$ cat src/rtl/imm_gen_pipe_if.sv
// Decode-stage handshake bundle: instruction in, decoded immediate out.
interface imm_gen_pipe_if #(
  parameter int unsigned XLEN = 64
);
  logic            in_valid;
  logic            in_ready;
  logic [31:0]     in_instr;
  logic [XLEN-1:0] in_pc;
  logic            out_valid;
  logic            out_ready;
  logic [XLEN-1:0] out_imm;
  logic [2:0]      out_fmt;
  logic            out_illegal;
  logic [31:0]     out_instr;
  logic [XLEN-1:0] out_pc;

  // Upstream/downstream side: drives instructions, consumes results.
  modport master (
    output in_valid, in_instr, in_pc, out_ready,
    input  in_ready, out_valid, out_imm, out_fmt, out_illegal, out_instr, out_pc
  );

  // Immediate generator side.
  modport slave (
    input  in_valid, in_instr, in_pc, out_ready,
    output in_ready, out_valid, out_imm, out_fmt, out_illegal, out_instr, out_pc
  );
endinterface

$ cat src/rtl/imm_gen_pipe.sv
// Pipelined RV64/RV32 immediate generator: one registered stage plus a
// one-entry skid register so the input side never stalls a full-rate stream.
module imm_gen_pipe #(
  parameter int unsigned XLEN        = 64,
  parameter int unsigned BRANCH_HALF = 0,
  parameter int unsigned PC_EN       = 1
) (
  input  logic          clk,
  input  logic          rst_n,
  input  logic          flush,
  imm_gen_pipe_if.slave bus
);

  localparam logic [2:0] FMT_R   = 3'd0;
  localparam logic [2:0] FMT_I   = 3'd1;
  localparam logic [2:0] FMT_S   = 3'd2;
  localparam logic [2:0] FMT_B   = 3'd3;
  localparam logic [2:0] FMT_U   = 3'd4;
  localparam logic [2:0] FMT_J   = 3'd5;
  localparam logic [2:0] FMT_ILL = 3'd7;

  localparam logic [6:0] OP_LOAD     = 7'b0000011;
  localparam logic [6:0] OP_MISC_MEM = 7'b0001111;
  localparam logic [6:0] OP_IMM      = 7'b0010011;
  localparam logic [6:0] OP_IMM_32   = 7'b0011011;
  localparam logic [6:0] OP_JALR     = 7'b1100111;
  localparam logic [6:0] OP_SYSTEM   = 7'b1110011;
  localparam logic [6:0] OP_STORE    = 7'b0100011;
  localparam logic [6:0] OP_BRANCH   = 7'b1100011;
  localparam logic [6:0] OP_LUI      = 7'b0110111;
  localparam logic [6:0] OP_AUIPC    = 7'b0010111;
  localparam logic [6:0] OP_JAL      = 7'b1101111;
  localparam logic [6:0] OP_OP       = 7'b0110011;
  localparam logic [6:0] OP_OP_32    = 7'b0111011;

  typedef struct packed {
    logic [XLEN-1:0] imm;
    logic [2:0]      fmt;
    logic            illegal;
    logic [31:0]     instr;
    logic [XLEN-1:0] pc;
  } entry_t;

  entry_t            dec;
  logic signed [31:0] imm32;
  logic [31:0]       ins;

  entry_t m_q, m_d;
  entry_t k_q, k_d;
  logic   m_v_q, m_v_d;
  logic   k_v_q, k_v_d;
  logic   rdy_q;

  logic   accept;
  logic   drain;

  assign ins    = bus.in_instr;
  assign accept = bus.in_valid & rdy_q;
  assign drain  = m_v_q & bus.out_ready;

  // Opcode decode and immediate assembly, sign-extended from bit 31 to XLEN.
  always_comb begin
    dec         = '0;
    imm32       = '0;
    dec.fmt     = FMT_ILL;
    dec.illegal = 1'b1;
    case (ins[6:0])
      OP_LOAD, OP_MISC_MEM, OP_IMM, OP_IMM_32, OP_JALR, OP_SYSTEM: begin
        dec.fmt     = FMT_I;
        dec.illegal = 1'b0;
        imm32       = {{20{ins[31]}}, ins[31:20]};
      end
      OP_STORE: begin
        dec.fmt     = FMT_S;
        dec.illegal = 1'b0;
        imm32       = {{20{ins[31]}}, ins[31:25], ins[11:7]};
      end
      OP_BRANCH: begin
        dec.fmt     = FMT_B;
        dec.illegal = 1'b0;
        if (BRANCH_HALF != 0)
          imm32 = {{20{ins[31]}}, ins[31], ins[7], ins[30:25], ins[11:8]};
        else
          imm32 = {{19{ins[31]}}, ins[31], ins[7], ins[30:25], ins[11:8], 1'b0};
      end
      OP_LUI, OP_AUIPC: begin
        dec.fmt     = FMT_U;
        dec.illegal = 1'b0;
        imm32       = {ins[31:12], 12'b0};
      end
      OP_JAL: begin
        dec.fmt     = FMT_J;
        dec.illegal = 1'b0;
        if (BRANCH_HALF != 0)
          imm32 = {{12{ins[31]}}, ins[31], ins[19:12], ins[20], ins[30:21]};
        else
          imm32 = {{11{ins[31]}}, ins[31], ins[19:12], ins[20], ins[30:21], 1'b0};
      end
      OP_OP, OP_OP_32: begin
        dec.fmt     = FMT_R;
        dec.illegal = 1'b0;
      end
      default: begin
        dec.fmt     = FMT_ILL;
        dec.illegal = 1'b1;
      end
    endcase
    dec.imm   = XLEN'(imm32);
    dec.instr = ins;
    dec.pc    = (PC_EN != 0) ? bus.in_pc : '0;
  end

  // Main/skid next state; flush wins over every transfer.
  always_comb begin
    m_d   = m_q;
    k_d   = k_q;
    m_v_d = m_v_q;
    k_v_d = k_v_q;
    if (flush) begin
      m_v_d = 1'b0;
      k_v_d = 1'b0;
    end else if (drain && k_v_q) begin
      m_d   = k_q;
      m_v_d = 1'b1;
      k_v_d = accept;
      if (accept) k_d = dec;
    end else if (!m_v_q || drain) begin
      m_v_d = accept;
      if (accept) m_d = dec;
    end else if (accept) begin
      k_d   = dec;
      k_v_d = 1'b1;
    end
  end

  // State registers; ready is a flop tracking the next skid occupancy.
  always_ff @(posedge clk) begin
    if (!rst_n) begin
      m_q   <= '0;
      k_q   <= '0;
      m_v_q <= 1'b0;
      k_v_q <= 1'b0;
      rdy_q <= 1'b0;
    end else begin
      m_q   <= m_d;
      k_q   <= k_d;
      m_v_q <= m_v_d;
      k_v_q <= k_v_d;
      rdy_q <= ~k_v_d;
    end
  end

  assign bus.in_ready    = rdy_q;
  assign bus.out_valid   = m_v_q;
  assign bus.out_imm     = m_q.imm;
  assign bus.out_fmt     = m_q.fmt;
  assign bus.out_illegal = m_q.illegal;
  assign bus.out_instr   = m_q.instr;
  assign bus.out_pc      = m_q.pc;

endmodule
$ cat src/flat_wrapper.sv
// flat-port wrapper written by rule: the top's interface ports become plain ports
module imm_gen_pipe_flat 
#(
  parameter int unsigned XLEN        = 64,
  parameter int unsigned BRANCH_HALF = 0,
  parameter int unsigned PC_EN       = 1
)
  (clk, rst_n, flush, bus_in_valid, bus_in_instr, bus_in_pc, bus_out_ready, bus_in_ready, bus_out_valid, bus_out_imm, bus_out_fmt, bus_out_illegal, bus_out_instr, bus_out_pc);
  imm_gen_pipe_if #(.XLEN(XLEN)) bus_i ();
  input  logic clk;
  input  logic rst_n;
  input  logic flush;
  input wire logic [$bits(bus_i.in_valid)-1:0] bus_in_valid;
  input wire logic [$bits(bus_i.in_instr)-1:0] bus_in_instr;
  input wire logic [$bits(bus_i.in_pc)-1:0] bus_in_pc;
  input wire logic [$bits(bus_i.out_ready)-1:0] bus_out_ready;
  output wire logic [$bits(bus_i.in_ready)-1:0] bus_in_ready;
  output wire logic [$bits(bus_i.out_valid)-1:0] bus_out_valid;
  output wire logic [$bits(bus_i.out_imm)-1:0] bus_out_imm;
  output wire logic [$bits(bus_i.out_fmt)-1:0] bus_out_fmt;
  output wire logic [$bits(bus_i.out_illegal)-1:0] bus_out_illegal;
  output wire logic [$bits(bus_i.out_instr)-1:0] bus_out_instr;
  output wire logic [$bits(bus_i.out_pc)-1:0] bus_out_pc;
  assign bus_i.in_valid = bus_in_valid;
  assign bus_i.in_instr = bus_in_instr;
  assign bus_i.in_pc = bus_in_pc;
  assign bus_i.out_ready = bus_out_ready;
  assign bus_in_ready = bus_i.in_ready;
  assign bus_out_valid = bus_i.out_valid;
  assign bus_out_imm = bus_i.out_imm;
  assign bus_out_fmt = bus_i.out_fmt;
  assign bus_out_illegal = bus_i.out_illegal;
  assign bus_out_instr = bus_i.out_instr;
  assign bus_out_pc = bus_i.out_pc;
  imm_gen_pipe #(.XLEN(XLEN), .BRANCH_HALF(BRANCH_HALF), .PC_EN(PC_EN)) u_core (.clk(clk), .rst_n(rst_n), .flush(flush), .bus(bus_i));
endmodule
$ cat config.mk
export PLATFORM = asap7
export DESIGN_NAME = imm_gen_pipe_flat
export DESIGN_NICKNAME = d
export VERILOG_FILES = /design/src/rtl/imm_gen_pipe_if.sv /design/src/rtl/imm_gen_pipe.sv /design/src/flat_wrapper.sv
export SDC_FILE = /design/constraint.sdc
export NUM_CORES = 1
export LEC_CHECK = 0
export BUFFER_PORTS_ARGS = -buffer_cell BUFx3_ASAP7_75t_R
export CAP_MARGIN = 20
export CORE_UTILIZATION = 57
export CORNER = TC
export DETAILED_ROUTE_END_ITERATION = 8
export PLACE_DENSITY = 0.84
export SLEW_MARGIN = 10
export SYNTH_ARGS = -nofsm -noshare
export SYNTH_HDL_FRONTEND = slang
export SYNTH_SLANG_ARGS = --single-unit
$ cat constraint.sdc
# times in ps, capacitances in fF
create_clock -name clk -period 321 [get_ports clk]
set_input_delay 64.2 -clock clk [delete_from_list [all_inputs] [get_ports clk]]
set_output_delay 64.2 -clock clk [all_outputs]
set_load 2 [all_outputs]
==> results.md, run 1 <==
- Htree depth: 1
- RSZ-0062 raised after global routing: no
- Die ar.: slightly above 400 um^2
- TritonCTS clock tree: built
- Worst Path Max Fanout: 33
- Crit end category: output port
- Worst Path Arrival: about 250 ps
- R2R depth: 8
- LEAKAGE: 221.6 nW
- Largest net degree at the start of global routing: ~110
- DRC: 0
- Share of cells above drive strength 1: a little under half
- Setup violations, final: 0
- Crit path time final: between 300 and 400 ps
- Kind of critical path: flip-flop to output port
- Worst R2R Start: u_core.bus.out_valid
- Hold Slack: roughly 8.7 ps
- Synth Register Bits: 267
- WL/cell: roughly 2.3 um
- Root Buffer: BUFx4
- Commonest cells after routing, fill and taps aside: BUFx3, DFFHQNx1, OA211x2, NAND2x1, INVx1
- Die Wd: around 20 um
- I/O pins: 267
- Relative slew slack: a little over half
- Tot GR Track Use: 11.94%
- Fin. max-slew vios: 0
- Final period utilization: a little over nine tenths
- IO buf count: 266
- Area Overhead vs Synth: 19.43%
- CTS max path bufs: 3
- Hpwl dp: 2641 um
- Placed standard-cell area: 206.8 um^2
- Post-synthesis cell area: between 150 and 200 um^2
- Post-Syn Area per Cell: ~0.14 um^2
- Reg2Reg Capture Point: u_core.k_q[113]
- VDD IR max: 4.033 mV
- Placement row count: 66
- WL M4: about 470 um
- Routed vias: about 14k
- CTS Sinks: approximately 270
- Routed Antenna Nets: 0
- Pwr dens: approximately 9400 nW/um^2
- Total Routed Length: slightly above 4000 um
- Setup Skew: roughly 8.5 ps
- Remaining global-route overflow: 0
- GP Congestion: ~0.59
- Status: finished clean
- Syn Nets: 1470
- Worst Setup SP: u_core.bus.out_imm[62]
- Number of detailed-route iterations in the first pass: 4
- Starting Density: 57.92%
- Nets: approximately 1.8k
- Setup crit end: bus_out_imm[56]
- Setup TNS after final layout: 0 ps
- DRT iter0 DRCs: 410
- Max Freq: ~3200 MHz
- Startpoint types: flip-flop
- Clock slew seen by the registers of the worst setup and hold paths: roughly 17 ps
- MaxCap Viol Count: 0
- First-pass GRT wire length: 6520 um
- Netlist cell types: 34
- Pre-CTS setup slack: between 9 and 10 ps
- Worst setup slack after layout: 11.75 ps
- Clock latency on the worst-skew pair: roughly 100 ps
- Num CTS Buffers: 31
- Die Y-Extent: around 20 um
- Vias in the first global route: 12.98k
- Final hold viol count: 0
- Sequential area share after synthesis: a little over two fifths
- M3 wire length: approximately 2000 um
- Hold crit path type: primary input to flip-flop
- Worst slew pin tran: roughly 150 ps
- Pwr Total: ~2.1 mW
- Post-Syn Instances: approximately 1.4k
- # diodes: 0
- CORE AREA: 321.4 um^2
- CP required: approximately 260 ps
- Reg2reg setup slack: 12 ps
- DRT M2 WL: 1496 um
- Drt via density: roughly 7.7
- Commonest non-fill, non-tap cell in the layout: BUFx3
- Final instance area: about 220 um^2
- Ys Warns: 1
kinds of logic after synthesis:
logic type | after synthesis | share of synthesized area (%)
AO/OA/AOI/OAI | 486 | 32.88
buffers and inverters | 310 | 10.32
adder cells (fa/ha/maj) | 1 | 0.07049
flip-flops | 267 | 41.83
AND/OR/NAND/NOR | 304 | 14.81
XOR/XNOR | 1 | 0.09399
where the power goes:
| part | internal [mW] | switching, mW | total (mW) |
|---|---|---|---|
| combinational | 0.133 | 0.132 | 0.264 |
| clock | 0.442 | 0.347 | 0.789 |
| sequential | 1.02 | 0.0181 | 1.04 |
how the worst min path moves through the flow:
stage,endpoint,startpoint,depth (start not counted)
6_report,u_core.k_q[14],bus_in_pc[14],3
3_3_place_gp,u_core.bus.out_pc[35],u_core.bus.out_pc[35],1
3_5_place_dp,u_core.bus.out_pc[49],u_core.bus.out_pc[49],1
5_1_grt,u_core.k_q[21],bus_in_pc[21],3
2_1_floorplan,u_core.bus.out_instr[2],u_core.bus.out_instr[2],1
4_1_cts,u_core.k_q[84],bus_in_instr[20],2
cells in the mapped netlist, drive strengths merged:
| library cell | count | area, um^2 |
|---|---|---|
| DFFHQN | 267 | 77.86 |
| OA211 | 255 | 29.74 |
| NAND2 | 220 | 19.25 |
| BUF | 160 | 12.58 |
| INV | 150 | 6.619 |
| AOI211 | 99 | 17.32 |
| AO21 | 47 | 4.112 |
| OA21 | 33 | 3.368 |
| AND3 | 28 | 2.449 |
| AOI21 | 23 | 2.683 |
| AND2 | 13 | 1.254 |
| OAI21 | 11 | 1.283 |
| NOR2 | 9 | 0.7873 |
| OR3 | 9 | 0.8165 |
| AND5 | 8 | 1.283 |
| AO22 | 8 | 1.050 |
| OR4 | 8 | 0.8165 |
| OR2 | 7 | 0.6415 |
| AO32 | 4 | 0.4666 |
| AO211 | 3 | 0.6998 |
| AND4 | 1 | 0.1166 |
| AO221 | 1 | 0.1604 |
| AO222 | 1 | 0.1750 |
| MAJ | 1 | 0.1312 |
| NOR3 | 1 | 0.1604 |
| OAI22 | 1 | 0.1458 |
| XNOR2 | 1 | 0.1750 |
layout make-up:
type / instances / area [um^2]
timing repair buffer: 415 / 36.99
clock inverter: 1 / 0.07290
multi-input combinational: 792 / 89.08
sequential: 267 / 77.86
tap: 132 / 3.849
clock buffer: 54 / 7.800
inverter: 150 / 6.663
fill: 1455 / 99.09
per-layer routing:
layer | vias to the layer above | share of wire [%] | global-route usage [%]
M1 | 5338 | - | -
M2 | 7469 | 36 | 28.06
M3 | 994 | 48 | 23.70
M4 | 214 | 11 | 3.020
M5 | 0 | 4.7 | 3.472
M6 | 0 | 0 | 0
M7 | - | 0 | 0
what timing repair did:
action | in CTS | in global routing
endpoints found under the setup margin | 0 | 54
resized for setup | 0 | 3
hold endpoints to repair | 96 | 3
hold buffers | 96 | 3
setup buffers | 0 | 1
critical path: stages (launching register included):
cell      delay, ps
DFFHQNx1         48
INVx1            14
BUFx5            36
BUFx3            32
through the flow:
| step | cells | utilization (%) |
|---|---|---|
| after floorplan | 1369 | - |
| after global placement | 1655 | 64.34 |
| after detailed placement | 1655 | 64.34 |
| after CTS | 1806 | 68.97 |
| after global routing | 1811 | 69.17 |
| final | 1811 | 69.17 |
flip-flops by register name, indices dropped and copies added, names as in the netlist:
name,count
u_core.bus.out_fmt,3
u_core.bus.out_instr,32
u_core.bus.out_imm,32
u_core.bus.out_illegal,1
u_core.bus.in_ready,1
u_core.k_q,132
u_core.k_v_q,1
u_core.bus.out_valid,1
u_core.bus.out_pc,64
Power figures use the tool's default switching activity.
==> run 2, diff against run 1 <==
--- a/config.mk
+++ b/config.mk
@@ -7,10 +7,10 @@
 export LEC_CHECK = 0
 export BUFFER_PORTS_ARGS = -buffer_cell BUFx3_ASAP7_75t_R
 export CAP_MARGIN = 20
-export CORE_UTILIZATION = 57
+export CORE_UTILIZATION = 30
 export CORNER = TC
 export DETAILED_ROUTE_END_ITERATION = 8
-export PLACE_DENSITY = 0.84
+export PLACE_DENSITY = 0.52
 export SLEW_MARGIN = 10
 export SYNTH_ARGS = -nofsm -noshare
 export SYNTH_HDL_FRONTEND = slang
==> results.md, run 2 (synthesized netlist as in run 1, its figures left out) <==
- Status: finished clean (unchanged)
- Family with the most delay on the worst path: compound AO/OA/AOI/OAI gates (was buffers and inverters)
- Slowest stage delay, CP: 65 ps (was 48 ps)
- Worst path bufs/invs: 3 (unchanged)
- Root Buffer: BUFx8 (was BUFx4)
- Pwr Total: 2.039 mW (was 2.096 mW)
- Share of cells above drive strength 1: 43.22% (was 47.29%)
- Placement row count: 91 (was 66)
- Switching share of power: 24.58% (was 23.69%)
- LEAKAGE: 213.2 nW (was 221.6 nW)
- CORE AREA: 610.3 um^2 (was 321.4 um^2)
- Comb power frac: 12.0% (was 12.6%)
- Fin. max-slew vios: 0 (unchanged)
- RSZ-0062 raised after global routing: no (unchanged)
- Fin cells: 1739 (was 1811)
- IO buf count: 266 (unchanged)
- Routed vias: 13.30k (was 14.02k)
- Vias in the first global route: 12.28k (was 12.98k)
- Htree depth: 1 (unchanged)
- Final hold viol count: 0 (unchanged)
- Die Wd: 26.91 um (was 20.07 um)
- Placed standard-cell area: 208.5 um^2 (was 206.8 um^2)
- Final period utilization: 95.66% (was 96.34%)
- CP required: 384 ps (was 257 ps)
- Largest net degree at the start of global routing: 103 (was 114)
- Hpwl dp: 3070 um (was 2641 um)
- Cell-internal power: 1.537 mW (was 1.599 mW)
- CTS Sinks: 267 (unchanged)
- Tot GR Track Use: 7.385% (was 11.94%)
- I/O pins: 267 (unchanged)
- Relative slew slack: 44.23% (was 52.53%)
- Final instance area: 215.0 um^2 (was 222.3 um^2)
- Commonest non-fill, non-tap cell in the layout: BUFx3 (unchanged)
- Area Overhead vs Synth: 15.52% (was 19.43%)
- Crit path time final: 307.1 ps (was 309.2 ps)
- Hold Path Stages: 2 (was 3)
- Sequential Power Share: 51.1% (was 49.8%)
- Postcts setup bufs: 0 (unchanged)
- Setup violations, final: 0 (unchanged)
- Max reg flops: 132 (unchanged)
- DRC: 0 (unchanged)
- Nets: 1648 (was 1758)
- # diodes: 0 (unchanged)
- R2R depth: 7 (was 8)
- Worst path depth: 7 (was 3)
- Die Y-Extent: 26.91 um (was 20.07 um)
- Num CTS Buffers: 17 (was 31)
- Slowest cell on crit path: OA211x2 (was DFFHQNx1)
- Clock slew seen by the registers of the worst setup and hold paths: 17 ps (about the same)
- Setup Skew: 6.404 ps (was 8.461 ps)
- Number of detailed-route iterations in the first pass: 4 (unchanged)
- TritonCTS clock tree: built (unchanged)
- MaxCap Viol Count: 0 (unchanged)
- Drt via density: 7.645 (was 7.739)
- Crit-path cells: BUFx3, INVx2, AND3x1, OA21x2, BUFx6f, OA211x2, AOI211x1 (was INVx1, BUFx5, BUFx3)
- Pwr dens: 9481 nW/um^2 (was 9427 nW/um^2)
- WL/cell: 2.624 um (was 2.288 um)
- Remaining global-route overflow: 0 (unchanged)
- Total Routed Length: 4563 um (was 4144 um)
- Hold Slack: 9.992 ps (was 8.717 ps)
- Worst Path Max Fanout: 60 (was 33)
- Clock latency on the worst-skew pair: 86 ps (was 103 ps)
- Crit end category: flip-flop (was output port)
- Starting Density: 30.50% (was 57.92%)
- GP Congestion: 0.5431 (was 0.5872)
- Routed Antenna Nets: 0 (unchanged)
- Clock power frac: 36.8% (was 37.6%)
- Startpoint types: flip-flop (unchanged)
- Sw Pwr: 501.2 uW (was 496.5 uW)
- DRT iter0 DRCs: 325 (was 410)
- CTS max path bufs: 3 (unchanged)
- First-pass GRT wire length: 6953 um (was 6520 um)
- Die ar.: 724.1 um^2 (was 402.8 um^2)
- Worst Path Arrival: 370 ps (was 245 ps)
- Max Freq: 3257 MHz (was 3234 MHz)
- Reg with most FFs: u_core.k_q (unchanged)
- Placed cells: 1709 (was 1655)
- Hold crit path type: primary input to flip-flop (unchanged)
- Worst slew pin tran: 178.5 ps (was 151.9 ps)
- Fill cell count: 2824 (was 1455)
- Setup TNS after final layout: 0 ps (unchanged)
- Commonest cells after routing, fill and taps aside: BUFx3, DFFHQNx1, OA211x2, NAND2x1, INVx1 (unchanged)
- Kind of critical path: flip-flop to flip-flop (was flip-flop to output port)
- VDD IR max: 3.168 mV (was 4.033 mV)
run 2: changes by cell type in the layout (fill, tap and decap cells not counted), moves of 2 or more:
cell,previous run,this run
BUFx2,107,4
BUFx8,28,3
BUFx16f,1,14
BUFx4f,12,4
BUFx4,3,0
BUFx3,289,291
run 2: area by class of cell:
type                       instances  area (um^2)  share of cell area (%)
clock inverter                     3       0.2916                  0.1356
inverter                         150        6.678                   3.106
clock buffer                      26        6.109                   2.841
timing repair buffer             319        29.70                   13.81
sequential                       267        77.86                   36.21
tap                              182        5.307                   2.468
multi-input combinational        792        89.08                   41.43
run 2: final timing paths:
check,startpoint,end,slack (ps)
max,u_core.bus.out_valid,u_core.bus.out_pc[16],14
min,bus_in_pc[47],u_core.k_q[47],10
max reg2reg,u_core.bus.out_valid,u_core.bus.out_pc[16],14
min reg2reg,u_core.bus.out_instr[6],u_core.bus.out_instr[6],58
run 2: worst reg2reg max path, stage delays in order (launching register included):
cell and delay [ps]:
DFFHQNx1 58, BUFx3 27, INVx2 10, AND3x1 24
OA21x2 33, BUFx6f 30, OA211x2 89, AOI211x1 16
run 2: repair_timing:
item | 4_1_cts | 5_1_grt
hold endpoints to repair | 0 | 1
hold buffers | 0 | 1
gates resized for setup | 0 | 1
endpoints found under the setup margin | 0 | 25
run 2: per-layer routing:
metal  up-vias  track usage, %  wire, um
M5           0           1.679       148
M4         153           1.939       352
M3         658           14.04      2071
M7           -               0         0
M6           0               0         0
M1        5105               -         -
M2        7379           18.43      1990
run 2: power groups by stage:
| stage | Combinational [mW] | Sequential, mW | Clock (mW) |
|---|---|---|---|
| 2_1_floorplan | 0.148 | 1.07 | 0 |
| 3_3_place_gp | 0.248 | 1.07 | 0 |
| 3_5_place_dp | 0.248 | 1.07 | 0 |
| 4_1_cts | 0.249 | 1.04 | 0.767 |
| 5_1_grt | 0.260 | 1.04 | 0.797 |
| 6_report | 0.246 | 1.04 | 0.751 |
run 2: per-stage QoR:
| step | util (%) | setup WS [ps] |
|---|---|---|
| final | 35.23 | 13.94 |
| after global routing | 35.23 | 2.040 |
| after CTS | 35.22 | 1.059 |
| after detailed placement | 34.17 | 8.993 |
| after global placement | 34.17 | 9.463 |
| after floorplan | - | 31.90 |
==> run 3, diff against run 2 <==
--- a/config.mk
+++ b/config.mk
@@ -10,7 +10,7 @@
 export CORE_UTILIZATION = 30
 export CORNER = TC
 export DETAILED_ROUTE_END_ITERATION = 8
-export PLACE_DENSITY = 0.52
+export GPL_TIMING_DRIVEN = 0
 export SLEW_MARGIN = 10
 export SYNTH_ARGS = -nofsm -noshare
 export SYNTH_HDL_FRONTEND = slang
==> results.md, run 3 (synthesized netlist as in run 1, its figures left out) <==
- Worst slew pin tran: 88.92 ps (was 178.5 ps)
- Final instance area: 221.4 um^2 (was 215.0 um^2)
- Die Wd: 26.91 um (unchanged)
- MaxCap Viol Count: 0 (unchanged)
- Placed standard-cell area: 214.5 um^2 (was 208.5 um^2)
- Setup Skew: 8.264 ps (was 6.404 ps)
- Placed cells: 1814 (was 1709)
- Die Y-Extent: 26.91 um (unchanged)
- Routed vias: 13.84k (was 13.30k)
- R2R depth: 7 (unchanged)
- Crit end category: flip-flop (unchanged)
- TritonCTS clock tree: built (unchanged)
- Max Freq: 3173 MHz (was 3257 MHz)
- Fill cell count: 2832 (was 2824)
- Seq. cell area: 77.86 um^2 (unchanged)
- Worst Path Arrival: 388 ps (was 370 ps)
- First-pass GRT wire length: 7584 um (was 6953 um)
- Drt via density: 7.509 (was 7.645)
- Worst R2R Start: u_core.bus.out_valid (unchanged)
- Pwr dens: 9208 nW/um^2 (was 9481 nW/um^2)
- Relative slew slack: 72.21% (was 44.23%)
- Starting Density: 30.50% (unchanged)
- Worst Setup SP: u_core.bus.out_valid (unchanged)
- Startpoint types: flip-flop (unchanged)
- Tot GR Track Use: 8.259% (was 7.385%)
- Die ar.: 724.1 um^2 (unchanged)
- Area Overhead vs Synth: 18.95% (was 15.52%)
- Root Buffer: BUFx8 (unchanged)
- Final period utilization: 98.19% (was 95.66%)
- LEAKAGE: 219.8 nW (was 213.2 nW)
- Pwr Total: 2.039 mW (about the same)
- Routed Antenna Nets: 0 (unchanged)
- Total Routed Length: 5125 um (was 4563 um)
- Max reg flops: 132 (unchanged)
- Setup crit end: u_core.k_q[36] (was u_core.bus.out_pc[16])
- Reg2reg setup slack: 6 ps (was 14 ps)
- Reg2Reg Capture Point: u_core.k_q[36] (was u_core.bus.out_pc[16])
- Final hold viol count: 0 (unchanged)
- Clock slew seen by the registers of the worst setup and hold paths: 17 ps (about the same)
- Clock latency on the worst-skew pair: 86 ps (about the same)
- DRT iter0 DRCs: 373 (was 325)
- Crit path time final: 315.2 ps (was 307.1 ps)
- CTS max path bufs: 3 (unchanged)
- Multi-input gate area: 89.08 um^2 (unchanged)
- Fin util: 36.28% (was 35.23%)
- Fin cells: 1843 (was 1739)
- Placement row count: 91 (unchanged)
- Nets: 1753 (was 1648)
- Cts hold-fix bufs: 0 (unchanged)
- VDD IR max: 3.429 mV (was 3.168 mV)
- DRC: 0 (unchanged)
- # diodes: 0 (unchanged)
- Commonest cells after routing, fill and taps aside: BUFx3, DFFHQNx1, OA211x2, NAND2x1, INVx1 (unchanged)
- WL M4: 451 um (was 352 um)
- Largest net degree at the start of global routing: 35 (was 103)
- DRT M2 WL: 2141 um (was 1990 um)
- CORE AREA: 610.3 um^2 (unchanged)
- Worst Path Max Fanout: 10 (was 60)
- CP required: 394 ps (was 384 ps)
- CTS Sinks: 267 (unchanged)
- Commonest non-fill, non-tap cell in the layout: BUFx3 (unchanged)
- WL/cell: 2.781 um (was 2.624 um)
- Fin. max-slew vios: 0 (unchanged)
- Hold Slack: 8.369 ps (was 9.992 ps)
- Remaining global-route overflow: 0 (unchanged)
- Num CTS Buffers: 17 (unchanged)
- Vias in the first global route: 12.76k (was 12.28k)
- Hold crit path type: primary input to flip-flop (unchanged)
- Hpwl dp: 3846 um (was 3070 um)
- Status: finished clean (unchanged)
- Reg with most FFs: u_core.k_q (unchanged)
- GP Congestion: 0.5584 (was 0.5431)
- Share of cells above drive strength 1: 46.72% (was 43.22%)
- I/O pins: 267 (unchanged)
- Number of detailed-route iterations in the first pass: 4 (unchanged)
- IO buf count: 263 (was 266)
- Htree depth: 1 (unchanged)
- Setup violations, final: 0 (unchanged)
- Kind of critical path: flip-flop to flip-flop (unchanged)
- M3 wire length: 2355 um (was 2071 um)
- RSZ-0062 raised after global routing: yes (was no)
-- run 3: cell count changes in the layout (fill, tap and decap cells not counted), sizes merged --
cell and delta:
BUF +104, CKINVDC +2, INV -2
-- run 3: worst min path at each step --
stage | start | to | slack [ps] | depth (start not counted)
6_report | bus_in_pc[42] | u_core.k_q[42] | 8 | 2
4_1_cts | bus_in_pc[37] | u_core.k_q[37] | 4 | 2
3_3_place_gp | u_core.bus.out_pc[38] | u_core.bus.out_pc[38] | 58 | 1
2_1_floorplan | u_core.bus.out_instr[2] | u_core.bus.out_instr[2] | 56 | 1
3_5_place_dp | u_core.bus.out_pc[27] | u_core.bus.out_pc[27] | 58 | 1
5_1_grt | bus_in_pc[37] | u_core.k_q[37] | 3 | 2
-- run 3: power breakdown --
group          leakage (nW)  switching, mW  total (mW)  internal [mW]
Sequential             58.9         0.0181        1.04           1.02
Clock                  9.26          0.358       0.738          0.380
Combinational           152          0.131       0.258          0.127
Total                   220          0.507        2.04           1.53
-- run 3: what timing repair did --
| action | in CTS | in global routing |
|---|---|---|
| gates resized for setup | 3 | 14 |
| pin swaps | 0 | 1 |
| setup endpoints to repair | 82 | 135 |
| setup buffers | 1 | 0 |
| gates cloned | 0 | 1 |
-- run 3: routing by layer --
| metal | vias up | share of wire (%) | global-route usage [%] |
|---|---|---|---|
| M6 | 0 | 0 | 0 |
| M2 | 7589 | 42 | 20.17 |
| M1 | 5315 | - | - |
| M5 | 0 | 3.5 | 1.937 |
| M4 | 155 | 8.8 | 2.277 |
| M3 | 781 | 46 | 15.94 |
| M7 | - | 0 | 0 |
-- run 3: worst max-delay path, cell delays in order (launching register included) --
cell and delay, ps:
DFFHQNx1 70, AOI21x1 32, INVx1 13, OR4x1 44
BUFx2 43, BUFx2 50, NAND2x1 17, OA211x2 28
-- run 3: area by class of cell --
cell class	count	share of cell area, %
Timing Repair Buffer	265	10.46
Clock inverter	3	0.3358
Tap cell	182	2.397
Inverter	150	3.003
Clock buffer	25	2.647
Buffer	159	5.755
Sequential cell	267	35.16
Multi-Input combinational cell	792	40.23
-- run 3: metrics by stage --
step	setup TNS, ps	worst slack (ps)
5_1_grt	-61.55	-5.220
3_3_place_gp	-1242	-26.09
4_1_cts	0	2.129
2_1_floorplan	0	31.90
3_5_place_dp	-1173	-26.12
6_report	0	5.825
